**src/rtl/cache_rbus_arbiter_if.sv**
```systemverilog
// Purpose: cache read-bus handshake (rrdy/ren/raddr/rvalid/rdata) shared by both caches and memory.
// Ports: master issues ren/raddr and receives rrdy/rvalid/rdata; slave is the responding side.
// Latency/backpressure: no logic here; rrdy gates acceptance of a new ren request.
interface cache_rbus_arbiter_if #(
  parameter int BLK_SIZE = 128
);
  logic                rrdy;
  logic [3:0]          ren;
  logic [31:0]         raddr;
  logic                rvalid;
  logic [BLK_SIZE-1:0] rdata;

  modport master (
    input  rrdy,
    input  rvalid,
    input  rdata,
    output ren,
    output raddr
  );

  modport slave (
    output rrdy,
    output rvalid,
    output rdata,
    input  ren,
    input  raddr
  );
endinterface

```
**src/rtl/cache_rbus_arbiter.sv**
```systemverilog
// Purpose: shares one memory read bus between ICache (p0) and DCache (p1), one slot per port, round-robin.
// Latency: request to mem_ren is 2 cycles; mem_rvalid to pN_rvalid is 1 cycle; one transaction in flight.
// Backpressure: pN_rrdy is low while the port's slot is full; grants wait for mem.rrdy in IDLE.
// Ports: cpu_clk, cpu_rst (async, active-high); p0/p1 slave bus from the caches; mem master bus to memory.
module cache_rbus_arbiter #(
  parameter int BLK_SIZE = 128
) (
  input  logic                 cpu_clk,
  input  logic                 cpu_rst,
  cache_rbus_arbiter_if.slave  p0,
  cache_rbus_arbiter_if.slave  p1,
  cache_rbus_arbiter_if.master mem
);

  typedef enum logic {IDLE, WAIT} state_t;

  state_t              state, state_nxt;
  logic [1:0]          pend;
  logic [3:0]          slot_ren  [2];
  logic [31:0]         slot_addr [2];
  logic                last;
  logic                owner;
  logic [3:0]          mem_ren_q;
  logic [31:0]         mem_raddr_q;
  logic [1:0]          rvalid_q;
  logic [BLK_SIZE-1:0] rdata_q   [2];

  logic [3:0]          ren_in    [2];
  logic [31:0]         addr_in   [2];
  logic                grant;
  logic                ret;
  logic                win;

  assign ren_in[0]  = p0.ren;
  assign ren_in[1]  = p1.ren;
  assign addr_in[0] = p0.raddr;
  assign addr_in[1] = p1.raddr;

  // Lone pending port wins outright; on a tie the port that was not granted last wins.
  assign win = (pend == 2'b11) ? ~last : ~pend[0];

  always_comb begin
    state_nxt = state;
    grant     = 1'b0;
    ret       = 1'b0;
    case (state)
      IDLE: begin
        if ((|pend) && mem.rrdy) begin
          grant     = 1'b1;
          state_nxt = WAIT;
        end
      end
      WAIT: begin
        if (mem.rvalid) begin
          ret       = 1'b1;
          state_nxt = IDLE;
        end
      end
      default: state_nxt = IDLE;
    endcase
  end

  always_ff @(posedge cpu_clk or posedge cpu_rst) begin
    if (cpu_rst) state <= IDLE;
    else         state <= state_nxt;
  end

  always_ff @(posedge cpu_clk or posedge cpu_rst) begin
    if (cpu_rst) begin
      pend        <= '0;
      last        <= 1'b1;
      owner       <= 1'b0;
      mem_ren_q   <= '0;
      mem_raddr_q <= 32'hFFFF_FFFF;
      rvalid_q    <= '0;
      for (int i = 0; i < 2; i++) begin
        slot_ren[i]  <= '0;
        slot_addr[i] <= '0;
        rdata_q[i]   <= '0;
      end
    end else begin
      // mem_ren and rvalid are single-cycle pulses; raddr and rdata hold.
      mem_ren_q <= '0;
      rvalid_q  <= '0;
      if (grant) begin
        mem_ren_q   <= slot_ren[win];
        mem_raddr_q <= slot_addr[win];
        owner       <= win;
        last        <= win;
      end
      if (ret) begin
        rvalid_q[owner] <= 1'b1;
        rdata_q[owner]  <= mem.rdata;
        pend[owner]     <= 1'b0;
      end
      // The owner's slot is still full here, so a capture never collides with the clear above.
      for (int i = 0; i < 2; i++) begin
        if ((ren_in[i] != 4'd0) && !pend[i]) begin
          pend[i]      <= 1'b1;
          slot_ren[i]  <= ren_in[i];
          slot_addr[i] <= addr_in[i];
        end
      end
    end
  end

  assign p0.rrdy   = ~pend[0];
  assign p1.rrdy   = ~pend[1];
  assign p0.rvalid = rvalid_q[0];
  assign p1.rvalid = rvalid_q[1];
  assign p0.rdata  = rdata_q[0];
  assign p1.rdata  = rdata_q[1];
  assign mem.ren   = mem_ren_q;
  assign mem.raddr = mem_raddr_q;

endmodule

```
**src/flat_wrapper.sv**
```systemverilog
// flat-port wrapper written by rule: the top's interface ports become plain ports
module cache_rbus_arbiter_flat 
#(
  parameter int BLK_SIZE = 128
)
  (cpu_clk, cpu_rst, p0_rrdy, p0_rvalid, p0_rdata, p0_ren, p0_raddr, p1_rrdy, p1_rvalid, p1_rdata, p1_ren, p1_raddr, mem_rrdy, mem_rvalid, mem_rdata, mem_ren, mem_raddr);
  cache_rbus_arbiter_if #(.BLK_SIZE(BLK_SIZE)) p0_i ();
  cache_rbus_arbiter_if #(.BLK_SIZE(BLK_SIZE)) p1_i ();
  cache_rbus_arbiter_if #(.BLK_SIZE(BLK_SIZE)) mem_i ();
  input  logic cpu_clk;
  input  logic cpu_rst;
  output wire logic [$bits(p0_i.rrdy)-1:0] p0_rrdy;
  output wire logic [$bits(p0_i.rvalid)-1:0] p0_rvalid;
  output wire logic [$bits(p0_i.rdata)-1:0] p0_rdata;
  input wire logic [$bits(p0_i.ren)-1:0] p0_ren;
  input wire logic [$bits(p0_i.raddr)-1:0] p0_raddr;
  output wire logic [$bits(p1_i.rrdy)-1:0] p1_rrdy;
  output wire logic [$bits(p1_i.rvalid)-1:0] p1_rvalid;
  output wire logic [$bits(p1_i.rdata)-1:0] p1_rdata;
  input wire logic [$bits(p1_i.ren)-1:0] p1_ren;
  input wire logic [$bits(p1_i.raddr)-1:0] p1_raddr;
  input wire logic [$bits(mem_i.rrdy)-1:0] mem_rrdy;
  input wire logic [$bits(mem_i.rvalid)-1:0] mem_rvalid;
  input wire logic [$bits(mem_i.rdata)-1:0] mem_rdata;
  output wire logic [$bits(mem_i.ren)-1:0] mem_ren;
  output wire logic [$bits(mem_i.raddr)-1:0] mem_raddr;
  assign p0_rrdy = p0_i.rrdy;
  assign p0_rvalid = p0_i.rvalid;
  assign p0_rdata = p0_i.rdata;
  assign p0_i.ren = p0_ren;
  assign p0_i.raddr = p0_raddr;
  assign p1_rrdy = p1_i.rrdy;
  assign p1_rvalid = p1_i.rvalid;
  assign p1_rdata = p1_i.rdata;
  assign p1_i.ren = p1_ren;
  assign p1_i.raddr = p1_raddr;
  assign mem_i.rrdy = mem_rrdy;
  assign mem_i.rvalid = mem_rvalid;
  assign mem_i.rdata = mem_rdata;
  assign mem_ren = mem_i.ren;
  assign mem_raddr = mem_i.raddr;
  cache_rbus_arbiter #(.BLK_SIZE(BLK_SIZE)) u_core (.cpu_clk(cpu_clk), .cpu_rst(cpu_rst), .p0(p0_i), .p1(p1_i), .mem(mem_i));
endmodule
```
**config.mk**
```make
export PLATFORM = asap7
export DESIGN_NAME = cache_rbus_arbiter_flat
export DESIGN_NICKNAME = d
export VERILOG_FILES = /design/src/rtl/cache_rbus_arbiter_if.sv /design/src/rtl/cache_rbus_arbiter.sv /design/src/flat_wrapper.sv
export SDC_FILE = /design/constraint.sdc
export NUM_CORES = 1
export LEC_CHECK = 0
export BUFFER_PORTS_ARGS = -buffer_cell BUFx2_ASAP7_75t_R
export CAP_MARGIN = 20
export CORE_ASPECT_RATIO = 0.75
export CORE_MARGIN = 1
export CORE_UTILIZATION = 45
export CORNER = BC
export CTS_CLUSTER_DIAMETER = 5
export DETAILED_ROUTE_END_ITERATION = 6
export PLACE_DENSITY = 0.7
export REMOVE_ABC_BUFFERS = 1
export SETUP_SLACK_MARGIN = 40.0
export SLEW_MARGIN = 10
export SYNTH_ARGS = -nofsm -noshare
export SYNTH_HDL_FRONTEND = slang
export SYNTH_SLANG_ARGS = --single-unit
export TNS_END_PERCENT = 30
```
**constraint.sdc**
```tcl
# times in ps, capacitances in fF
create_clock -name cpu_clk -period 2090 [get_ports cpu_clk]
set_clock_uncertainty 10 [all_clocks]
set_input_delay 418 -clock cpu_clk [delete_from_list [all_inputs] [get_ports cpu_clk]]
set_output_delay 418 -clock cpu_clk [all_outputs]
set_load 2 [all_outputs]
```
==> impl_metrics.py, run 1 <==
metrics = {
    "global_routing": {
        "grt_pass1_wl_um": 9016,
        "grtUsageTotal_pct": 11.45,
        "grt_pass1_vias": 15980,
        "overflow": 0,
        "grt_max_degree": 88,
    },
    "floorplanning": {
        "dieArea_um2": 622.1,
        "row_count": 73,
        "chipHeight_um": 21.85,
        "start_util_pct": 45.43,
        "die_x_um": 28.47,
        "io_pins": 500,
        "core-area_um2": 520.5,
    },
    "drt": {
        "route.m3.wl_um": 2710,
        "wl_per_cell_um": 2.306,
        "wl_m2_um": 1983,
        "via_per_inst": 6.576,
        "drc": 0,
        "ant_nets": 0,
        "m4_length_um": 838,
        "vias": 17100,
        "highest_layer": "M5",
        "drtIter0Drc": 387,
        "dr.pass1.iters": 3,
        "wl_um": 5996,
    },
    "synth": {
        "synth.avg_cell_area_um2": 0.1535,
        "yosysWarningCount": 1,
        "syn_inst": 1540,
        "yosysSeqAreaShare_pct": 59.48,
        "synth-seq-cells": 371,
        "syn-cell-area_um2": 236.4,
        "synthDistinctLibCells": 20,
    },
    "final_layout": {
        "drive_gt1_share_pct": 50.56,
        "fin_nets": 2587,
        "area_delta_synth_final_pct": 31.47,
        "utilization_pct": 59.73,
        "diodes": 0,
        "instances_no_fill": 2600,
        "fillers": 2672,
    },
    "placed_design": {
        "dp.cells": 2519,
        "io_buffer_count": 499,
        "dp.final_hpwl_um": 4270,
        "place.gp.congestion": 0.5719,
        "place_ws_ps": 1317,
    },
    "power_and_ir_drop": {
        "peakVddDrop_mv": 1.600,
        "p_per_area_nw_per_um2": 4829,
        "leakagePower_nw": 157.1,
    },
    "timing": {
        "tightest_slew_ps": 311.4,
        "fin_ws_ps": 1362,
        "finalSetupTns_ps": 0,
        "fmaxAchievable_mhz": 1373,
        "slew_violations": 0,
        "hold_viol_final": 0,
        "max_slew_margin_pct": 2.699,
        "post-route-period-util_pct": 34.84,
        "final-setup-viol-count": 0,
        "fin_crit_ps": 728.2,
        "rsz0062_at_grt": "no",
        "whs_ps": 28.93,
    },
    "clock_network": {
        "clock_latency_ps": 71,
        "cts_sinks": 371,
        "cts_buffers": 42,
        "ctsResizeCount": 0,
        "cts_tree": "done",
        "cts_hold_buf": 0,
        "h-tree-depth": 2,
        "clock-root-buffer": "BUFx8",
        "clk_pin_slew_ps": 14,
        "cts_buffer_depth": 3,
        "postCtsSetupBuffers": 0,
    },
    "critical_path": {
        "cp_slowest_stage_delay_ps": 88,
        "critPathSlowestCell": "INVx3",
        "required_ps": 2131,
        "critPathLaunchType": "primary input",
        "crit_chain": "BUFx2, INVx1, OR3x2, INVx3, BUFx3, OA21x2",
        "end_kind": "register",
        "arrival_ps": 769,
        "cp_max_fo": 74,
        "worst-setup-path-type": "in2reg",
    },
    "job": {
        "maxCapViolCount": 0,
    },
    "min_path": {
        "hold_class": "reg2reg",
    },
    "status": {
        "status": "finished clean",
    },
}
==> power breakdown <==
group | switching (W) | internal, W
sequential | 0.0000594 | 0.000480
combinational | 0.000304 | 0.000310
clock | 0.000146 | 0.000202
total | 0.000509 | 0.000992
==> placed cells by master, fill, tap and decap left out <==
cell / instances
TIEHIx1: 371
OR4x2: 1
OR3x2: 2
BUFx16f: 41
DFFASRHQNx1: 371
OR2x2: 256
CKINVDCx6p67: 6
OAI21x1: 2
BUFx8: 5
AOI21x1: 4
NAND2x2: 2
INVx1: 302
CKINVDCx8: 8
OA211x2: 4
INVx5: 7
OAI22x1: 32
INVx4: 4
CKINVDCx12: 1
INVx3: 3
BUFx2: 501
AND2x2: 33
OR4x1: 1
CKINVDCx10: 1
CKINVDCx5p33: 3
OA21x2: 328
AO21x1: 39
BUFx12: 2
BUFx3: 10
CKINVDCx11: 1
BUFx6f: 3
NAND2x1: 73
==> flip-flops by register name (all words and copies together) (netlist names) <==
signal / count
u_core.p1.rdata: 128
u_core.state: 1
u_core.owner: 1
u_core.mem.ren: 4
u_core.mem.raddr: 32
u_core.pend: 2
u_core.p0.rdata: 128
u_core.slot_addr: 64
u_core.slot_ren: 8
u_core.last: 1
u_core.rvalid_q: 2
==> critical path, delay by kind of cell <==
kind | cells | cell delay (ps)
AOI/OAI and AO/OA | 1 | 37
buffers and inverters | 4 | 160
and+or+nand+nor | 1 | 55
==> cell families after synthesis <==
family	Yosys count	share of synthesized area (%)
other	1	0.01850
AND/OR/NAND/NOR	368	13.68
buffers and inverters	391	8.750
flip-flops	371	59.48
AO/OA/AOI/OAI	409	18.07
==> area by class of cell <==
cell class                      instances  area (um2)  area share [%]
Clock buffer                           47       13.85           4.456
Clock inverter                         31       7.800           2.509
Inverter                              305       13.43           4.320
Multi-Input combinational cell        777       75.10           24.16
Sequential cell                       371       140.6           45.24
Tap cell                              183       5.336           1.717
Tie cell                              371       16.23           5.220
Timing Repair Buffer                  515       38.48           12.38
==> metal layers <==
layer  vias to the layer above  track usage, %
M6                           0               0
M7                           -               0
M5                           0           4.992
M3                        1318           21.66
M1                        6026               -
M4                         432           4.638
M2                        9322           25.64
==> path summary, 6_finish.rpt <==
check | startpoint | endpoint | slack (ps) | cells after the start
min | u_core.mem.raddr[14] | u_core.mem.raddr[14] | 29 | 1
max | mem_rvalid | u_core.p1.rdata[123] | 1362 | 6
min reg2reg | u_core.mem.raddr[14] | u_core.mem.raddr[14] | 29 | 1
max reg2reg | u_core.state | u_core.p1.rdata[14] | 1678 | 4
max in group asynchronous | cpu_rst | u_core.mem.raddr[28] | 1454 | 4
min in group asynchronous | cpu_rst | u_core.p1.rdata[81] | 346 | 2
==> Yosys cell counts, drive strengths merged <==
master,n,area share [%]
AND2,33,1.2
AO21,39,1.4
AOI21,4,0.20
BUF,86,3.1
DFFASRHQN,371,59
INV,305,5.7
NAND2,75,2.8
OA21,328,14
OA211,4,0.20
OAI21,2,0.099
OAI22,32,2.0
OR2,256,9.5
OR3,2,0.074
OR4,2,0.092
TIEHI,1,0.018
==> metrics by stage <==
step	total power (W)	cell area [um2]
finish	0.001501	310.9
global route	0.001546	310.9
CTS	0.001503	310.2
detailed placement	0.001155	288.5
global placement	0.001147	288.3
floorplan	0.0009851	245.3
Note: power is estimated with default switching activity, not from simulation.
==> run 2: changes to the inputs <==
--- a/config.mk
+++ b/config.mk
@@ -5,6 +5,7 @@
 export SDC_FILE = /design/constraint.sdc
 export NUM_CORES = 1
 export LEC_CHECK = 0
+export ABC_AREA = 1
 export BUFFER_PORTS_ARGS = -buffer_cell BUFx2_ASAP7_75t_R
 export CAP_MARGIN = 20
 export CORE_ASPECT_RATIO = 0.75
@@ -13,7 +14,7 @@
 export CORNER = BC
 export CTS_CLUSTER_DIAMETER = 5
 export DETAILED_ROUTE_END_ITERATION = 6
-export PLACE_DENSITY = 0.7
+export PLACE_DENSITY = 0.69
 export REMOVE_ABC_BUFFERS = 1
 export SETUP_SLACK_MARGIN = 40.0
 export SLEW_MARGIN = 10
==> constraint.sdc (replaced) <==
# times in ps, capacitances in fF
create_clock -name cpu_clk -period 746 [get_ports cpu_clk]
set_clock_uncertainty 10 [all_clocks]
set_input_delay 149.2 -clock cpu_clk [delete_from_list [all_inputs] [get_ports cpu_clk]]
set_output_delay 149.2 -clock cpu_clk [all_outputs]
set_load 2 [all_outputs]
==> run 2 against run 1 <==
Compared with the run above:
- hold slack worse by 1.8 ps
- synthesized cell count up 13%
- wire length fell by 7.0%
- global-route usage down 1.2 points
- first-iteration DRC count down 26%
- final area grew 4.3%
- combinational power increased to 2.9 times the previous value
- final cell count up 8.2%
- sequential share of layout area shrank 1.9 points
- sequential power rose to 2.6 times the previous value
- largest power group unchanged
==> impl_metrics.py, run 2 <==
metrics = {
    "drt": {
        "highest_layer": "M5",
        "ant_nets": 0,
        "wl_m2_um": 1879,
        "wl_per_cell_um": 1.984,
        "vias": 17300,
        "drtIter0Drc": 285,
        "dr.pass1.iters": 4,
        "drc": 0,
        "wl_um": 5579,
        "m4_length_um": 652,
        "route.m3.wl_um": 2664,
        "via_per_inst": 6.151,
    },
    "critical_path": {
        "worst_r2r_endpoint": "u_core.mem.raddr[11]",
        "regToRegStartpoint": "u_core.pend[1]",
        "rrSetupSlack_ps": 412,
        "end_kind": "register",
        "cp-startpoint": "mem_rvalid",
        "critPathSlowestCell": "NAND2x1",
        "crit_family": "simple AND/OR/NAND/NOR gates",
        "cp-endpoint": "u_core.p0.rdata[50]",
        "critPathLaunchType": "primary input",
        "worst-setup-path-type": "in2reg",
        "required_ps": 791,
        "cp_max_fo": 87,
        "crit_chain": "BUFx2, INVx2, NOR2x2, NAND2x2, BUFx6f, NAND2x1, OAI21x1",
        "crit_buf_inv": 3,
        "reg2regPathDepth": 6,
        "cp.depth": 7,
        "cp_slowest_stage_delay_ps": 45,
        "arrival_ps": 412,
    },
    "floorplanning": {
        "start_util_pct": 45.56,
        "die_x_um": 29.30,
        "row_count": 75,
        "chipHeight_um": 22.48,
        "io_pins": 500,
        "core-area_um2": 552.2,
        "dieArea_um2": 658.6,
    },
    "synth": {
        "synth.avg_cell_area_um2": 0.1448,
        "yosysSeqAreaShare_pct": 55.90,
        "ys.flop_type": "DFFASRHQNx1",
        "syn_inst": 1738,
        "yosys.area.top_type": "DFFASRHQNx1",
        "yosysMostFrequentCell": "INVx1",
        "synth_top_area_share_pct": 55.90,
        "async_flop_share_pct": 100.0,
        "synth_area_leaders": "DFFASRHQNx1, OAI21x1, NAND2x1, INVx1, BUFx3",
        "synth_common_cells": "INVx1, OAI21x1, DFFASRHQNx1",
        "syn-cell-area_um2": 251.6,
        "synth-seq-cells": 371,
        "yosysWarningCount": 1,
        "synthDistinctLibCells": 16,
    },
    "power_and_ir_drop": {
        "total_power_w": 0.004111,
        "clkPwrFrac_pct": 23.6,
        "peakVddDrop_mv": 5.703,
        "p_switching_w": 0.001568,
        "netSwitchingFraction_pct": 38.14,
        "p_int_w": 0.002543,
        "leakagePower_nw": 140.7,
        "seq_power_share_pct": 33.7,
        "pwr-share-comb_pct": 42.8,
        "p_per_area_nw_per_um2": 12680,
    },
    "final_layout": {
        "fin_nets": 2794,
        "seq_area_um2": 140.6,
        "fillers": 2859,
        "final_common_cell": "BUFx2",
        "area_delta_synth_final_pct": 28.89,
        "finish.instance_area_um2": 324.3,
        "final_cell_mix": "BUFx2, INVx1, OAI21x1",
        "multi_input_area_um2": 83.25,
        "drive_gt1_share_pct": 24.58,
        "diodes": 0,
    },
    "timing": {
        "fmaxAchievable_mhz": 2725,
        "final-setup-viol-count": 0,
        "rsz0062_at_grt": "no",
        "fin_crit_ps": 366.9,
        "max_slew_margin_pct": 1.448,
        "hold_viol_final": 0,
        "slew_violations": 0,
        "tightest_slew_ps": 315.4,
        "post-route-period-util_pct": 49.19,
    },
    "placed_design": {
        "post_dp_cell_area_um2": 305.6,
        "dp.final_hpwl_um": 4266,
        "place.gp.congestion": 0.5650,
        "io_buffer_count": 499,
    },
    "clock_network": {
        "ctsResizeCount": 0,
        "postCtsSetupBuffers": 0,
        "cts_buffer_depth": 3,
        "cts_sinks": 371,
        "cts_hold_buf": 0,
        "clock_latency_ps": 70,
        "clk_pin_slew_ps": 10,
        "cts_buffers": 42,
        "cts_tree": "done",
        "h-tree-depth": 2,
        "clock-root-buffer": "BUFx8",
    },
    "global_routing": {
        "overflow": 0,
        "grt_pass1_vias": 16410,
        "grt_max_degree": 113,
        "grtUsageTotal_pct": 10.26,
        "grt_pass1_wl_um": 8747,
    },
    "min_path": {
        "hold_class": "reg2reg",
        "hold_depth": 1,
    },
    "status": {
        "status": "finished clean",
    },
    "job": {
        "maxCapViolCount": 0,
    },
}
-- run 2: layout make-up --
type,count,share of cell area [%]
flip-flops and latches,371,43.37
clock buffers,56,4.865
repair buffers,522,12.17
multi-input cells,815,25.67
clock inverters,22,0.9037
well taps,188,1.691
tie cells,371,5.004
inverters,467,6.322
-- run 2: metal layers --
metal,track usage [%],vias up
M6,0,0
M2,21.98,9417
M1,-,6431
M7,0,-
M4,4.417,391
M5,4.004,0
M3,20.34,1059
-- run 2: logic make-up (layout without fill, tap and decap cells) --
family / Yosys count / after routing / share of synthesized area [%]
other cells: 1 / 371 / 0.01739
buf+inv: 551 / 1067 / 10.99
flops: 371 / 371 / 55.90
compound gates: 404 / 404 / 18.71
simple gates: 411 / 411 / 14.38
-- run 2: worst min path at each step --
stage | startpoint | endpoint | slack [ps]
3_5_place_dp | u_core.slot_addr[4] | u_core.slot_addr[4] | 27
3_3_place_gp | u_core.slot_addr[12] | u_core.slot_addr[12] | 27
6_report | u_core.slot_addr[0] | u_core.slot_addr[0] | 27
5_1_grt | u_core.slot_addr[19] | u_core.slot_addr[19] | 28
4_1_cts | u_core.slot_addr[4] | u_core.slot_addr[4] | 27
2_1_floorplan | u_core.slot_ren[0] | u_core.slot_ren[0] | 26
-- run 2: power by group through the flow --
stage	clock [W]	sequential [W]	combinational, W
finish	0.000969	0.00138	0.00176
global route	0.00100	0.00140	0.00185
CTS	0.000978	0.00139	0.00177
detailed placement	0	0.00140	0.00176
global placement	0	0.00140	0.00174
floorplan	0	0.00141	0.00143
-- run 2: metrics by stage --
step / instances / hold slack [ps] / setup TNS [ps] / worst slack [ps] / utilization (%)
2_1_floorplan: 2024 / 25.84 / -65168 / -406.2 / -
3_3_place_gp: 2730 / 26.87 / 0 / 333.3 / 55.15
3_5_place_dp: 2734 / 27.19 / 0 / 334.9 / 55.33
4_1_cts: 2812 / 27.37 / 0 / 407.1 / 58.72
5_1_grt: 2812 / 28.08 / 0 / 392.8 / 58.72
6_report: 2812 / 27.14 / 0 / 379.1 / 58.72
-- run 2: worst register-to-register path, stage delays in order, from the launching register on --
cell	delay (ps)
DFFASRHQNx1	60
AND2x2	27
NOR2x2	7
BUFx3	47
INVx2	84
NAND2x1	76
OAI21x1	13
==> run 3: changes to the inputs <==
==> constraint.sdc (replaced) <==
# times in ps, capacitances in fF
create_clock -name cpu_clk -period 360 [get_ports cpu_clk]
set_clock_uncertainty 10 [all_clocks]
set_input_delay 72 -clock cpu_clk [delete_from_list [all_inputs] [get_ports cpu_clk]]
set_output_delay 72 -clock cpu_clk [all_outputs]
set_load 2 [all_outputs]
==> run 3 against run 2 <==
Compared with the run above:
- critical path depth decreased by 2
- clock-buffer cell count decreased by 6
- final area increased by 1.9%
- die area unchanged
- via count increased by 2.7%
- global-route usage increased by 0.26 points
- combinational power increased by 110%
- sequential power increased by 110%
- core utilization increased by 1.1 points
- sequential cell count unchanged
- critical path type is now reg2reg
- largest power group unchanged
==> impl_metrics.py, run 3 (same netlist as run 2, synthesis figures left out) <==
metrics = {
    "critical_path": {
        "crit_chain": "INVx1, AOI21x1, BUFx6f, NAND2x1, OAI21x1",
        "regToRegStartpoint": "u_core.pend[1]",
        "end_kind": "register",
        "rrSetupSlack_ps": 103,
        "critPathSlowestCell": "DFFASRHQNx1",
        "cp_slowest_stage_delay_ps": 59,
        "critPathLaunchType": "register",
        "cp-startpoint": "u_core.pend[1]",
        "arrival_ps": 305,
        "worst_r2r_endpoint": "u_core.slot_addr[22]",
        "required_ps": 408,
        "worst-setup-path-type": "reg2reg",
        "reg2regPathDepth": 5,
        "cp_max_fo": 58,
    },
    "floorplanning": {
        "core-area_um2": 552.2,
        "row_count": 75,
        "chipHeight_um": 22.48,
        "dieArea_um2": 658.6,
        "start_util_pct": 45.56,
        "die_x_um": 29.30,
        "io_pins": 500,
    },
    "timing": {
        "max_slew_margin_pct": 27.30,
        "tightest_slew_ps": 232.7,
        "hold_viol_final": 0,
        "post-route-period-util_pct": 71.44,
        "final-setup-viol-count": 0,
        "finalSetupTns_ps": 0,
        "fin_crit_ps": 257.2,
        "fmaxAchievable_mhz": 3888,
        "slew_violations": 0,
        "whs_ps": 5.458,
        "rsz0062_at_grt": "no",
    },
    "min_path": {
        "hold_class": "in2reg",
        "worstHoldEndpoint": "u_core.slot_addr[2]",
        "worstHoldStart": "p1_raddr[2]",
        "hold_depth": 3,
    },
    "final_layout": {
        "area_delta_synth_final_pct": 31.31,
        "instances_no_fill": 2865,
        "fin_nets": 2849,
        "fillers": 2829,
        "final_common_cell": "BUFx2",
        "finish.instance_area_um2": 330.4,
        "drive_gt1_share_pct": 26.07,
        "final_cell_mix": "BUFx2, INVx1, OAI21x1",
        "diodes": 0,
    },
    "drt": {
        "ant_nets": 0,
        "drtIter0Drc": 334,
        "via_per_inst": 6.199,
        "wl_per_cell_um": 2.007,
        "wl_um": 5750,
        "dr.pass1.iters": 4,
        "drc": 0,
        "vias": 17760,
    },
    "power_and_ir_drop": {
        "p_per_area_nw_per_um2": 25800,
        "peakVddDrop_mv": 12.31,
        "total_power_w": 0.008523,
        "leakagePower_nw": 144.7,
    },
    "clock_network": {
        "cts_tree": "done",
        "clk_pin_slew_ps": 9,
        "cts_buffer_depth": 3,
        "clock_latency_ps": 71,
        "cts_buffers": 43,
        "postCtsSetupBuffers": 0,
        "cts_sinks": 371,
        "ctsResizeCount": 0,
        "h-tree-depth": 2,
        "clock-root-buffer": "BUFx8",
    },
    "global_routing": {
        "grt-busiest-layer": "M2",
        "grtUsageTotal_pct": 10.52,
        "overflow": 0,
        "grt_pass1_vias": 17020,
        "grt_max_degree": 61,
        "grt_pass1_wl_um": 8975,
        "m2_usage_pct": 23.35,
        "gr-usage-m4_pct": 4.067,
        "m3_usage_pct": 21.07,
    },
    "placed_design": {
        "io_buffer_count": 499,
        "dp.final_hpwl_um": 4459,
        "dp.cells": 2755,
        "post_dp_cell_area_um2": 307.5,
        "place.gp.congestion": 0.5694,
    },
    "status": {
        "status": "finished clean",
    },
    "job": {
        "maxCapViolCount": 0,
    },
}
run 3: what timing repair did:
item                                   in CTS  in global routing
hold buffers                               33                  0
setup endpoints to repair                   0                  0
endpoints found under the hold margin      33                  0
run 3: how the worst max path moves through the flow:
stage / end / cells past startpoint
after CTS: p1_rrdy / 1
after detailed placement: u_core.p0.rdata[117] / 7
after global routing: u_core.mem.raddr[20] / 6
after global placement: u_core.p0.rdata[96] / 7
after floorplan: u_core.last / 1
final: u_core.slot_addr[22] / 5
run 3: layout make-up:
| class | instances | area, um2 | area share (%) |
|---|---|---|---|
| multi-input combinational | 815 | 83.25 | 25.20 |
| sequential | 371 | 140.6 | 42.57 |
| tap | 188 | 5.482 | 1.659 |
| tie | 371 | 16.23 | 4.912 |
| timing repair buffer | 576 | 43.80 | 13.26 |
| inverter | 467 | 20.50 | 6.205 |
| clock buffer | 50 | 14.81 | 4.484 |
| clock inverter | 27 | 5.642 | 1.708 |
run 3: worst max-delay path: cells and delay by family (launching register included):
kind / cells / cell delay, ps
flip-flops: 1 / 59
AND/OR/NAND/NOR: 1 / 38
AO/OA/AOI/OAI: 2 / 25
buffers and inverters: 2 / 40
run 3: where the power goes:
| part | internal (W) | switching (W) |
|---|---|---|
| clock network | 0.00122 | 0.000786 |
| registers | 0.00257 | 0.000300 |
| logic | 0.00141 | 0.00224 |
| total | 0.00520 | 0.00333 |
run 3: metrics by stage:
stage	utilization, %	setup slack (ps)
after floorplan	-	-715.0
after global routing	59.82	109.4
after CTS	59.82	118.4
final	59.82	102.8
after detailed placement	55.68	99.61
after global placement	55.68	100.6
run 3: routing by layer:
layer	wire [um]	part of all wire, %
M7	0	0
M6	0	0
M5	325	5.7
M4	730	13
M3	2760	48
M2	1932	34
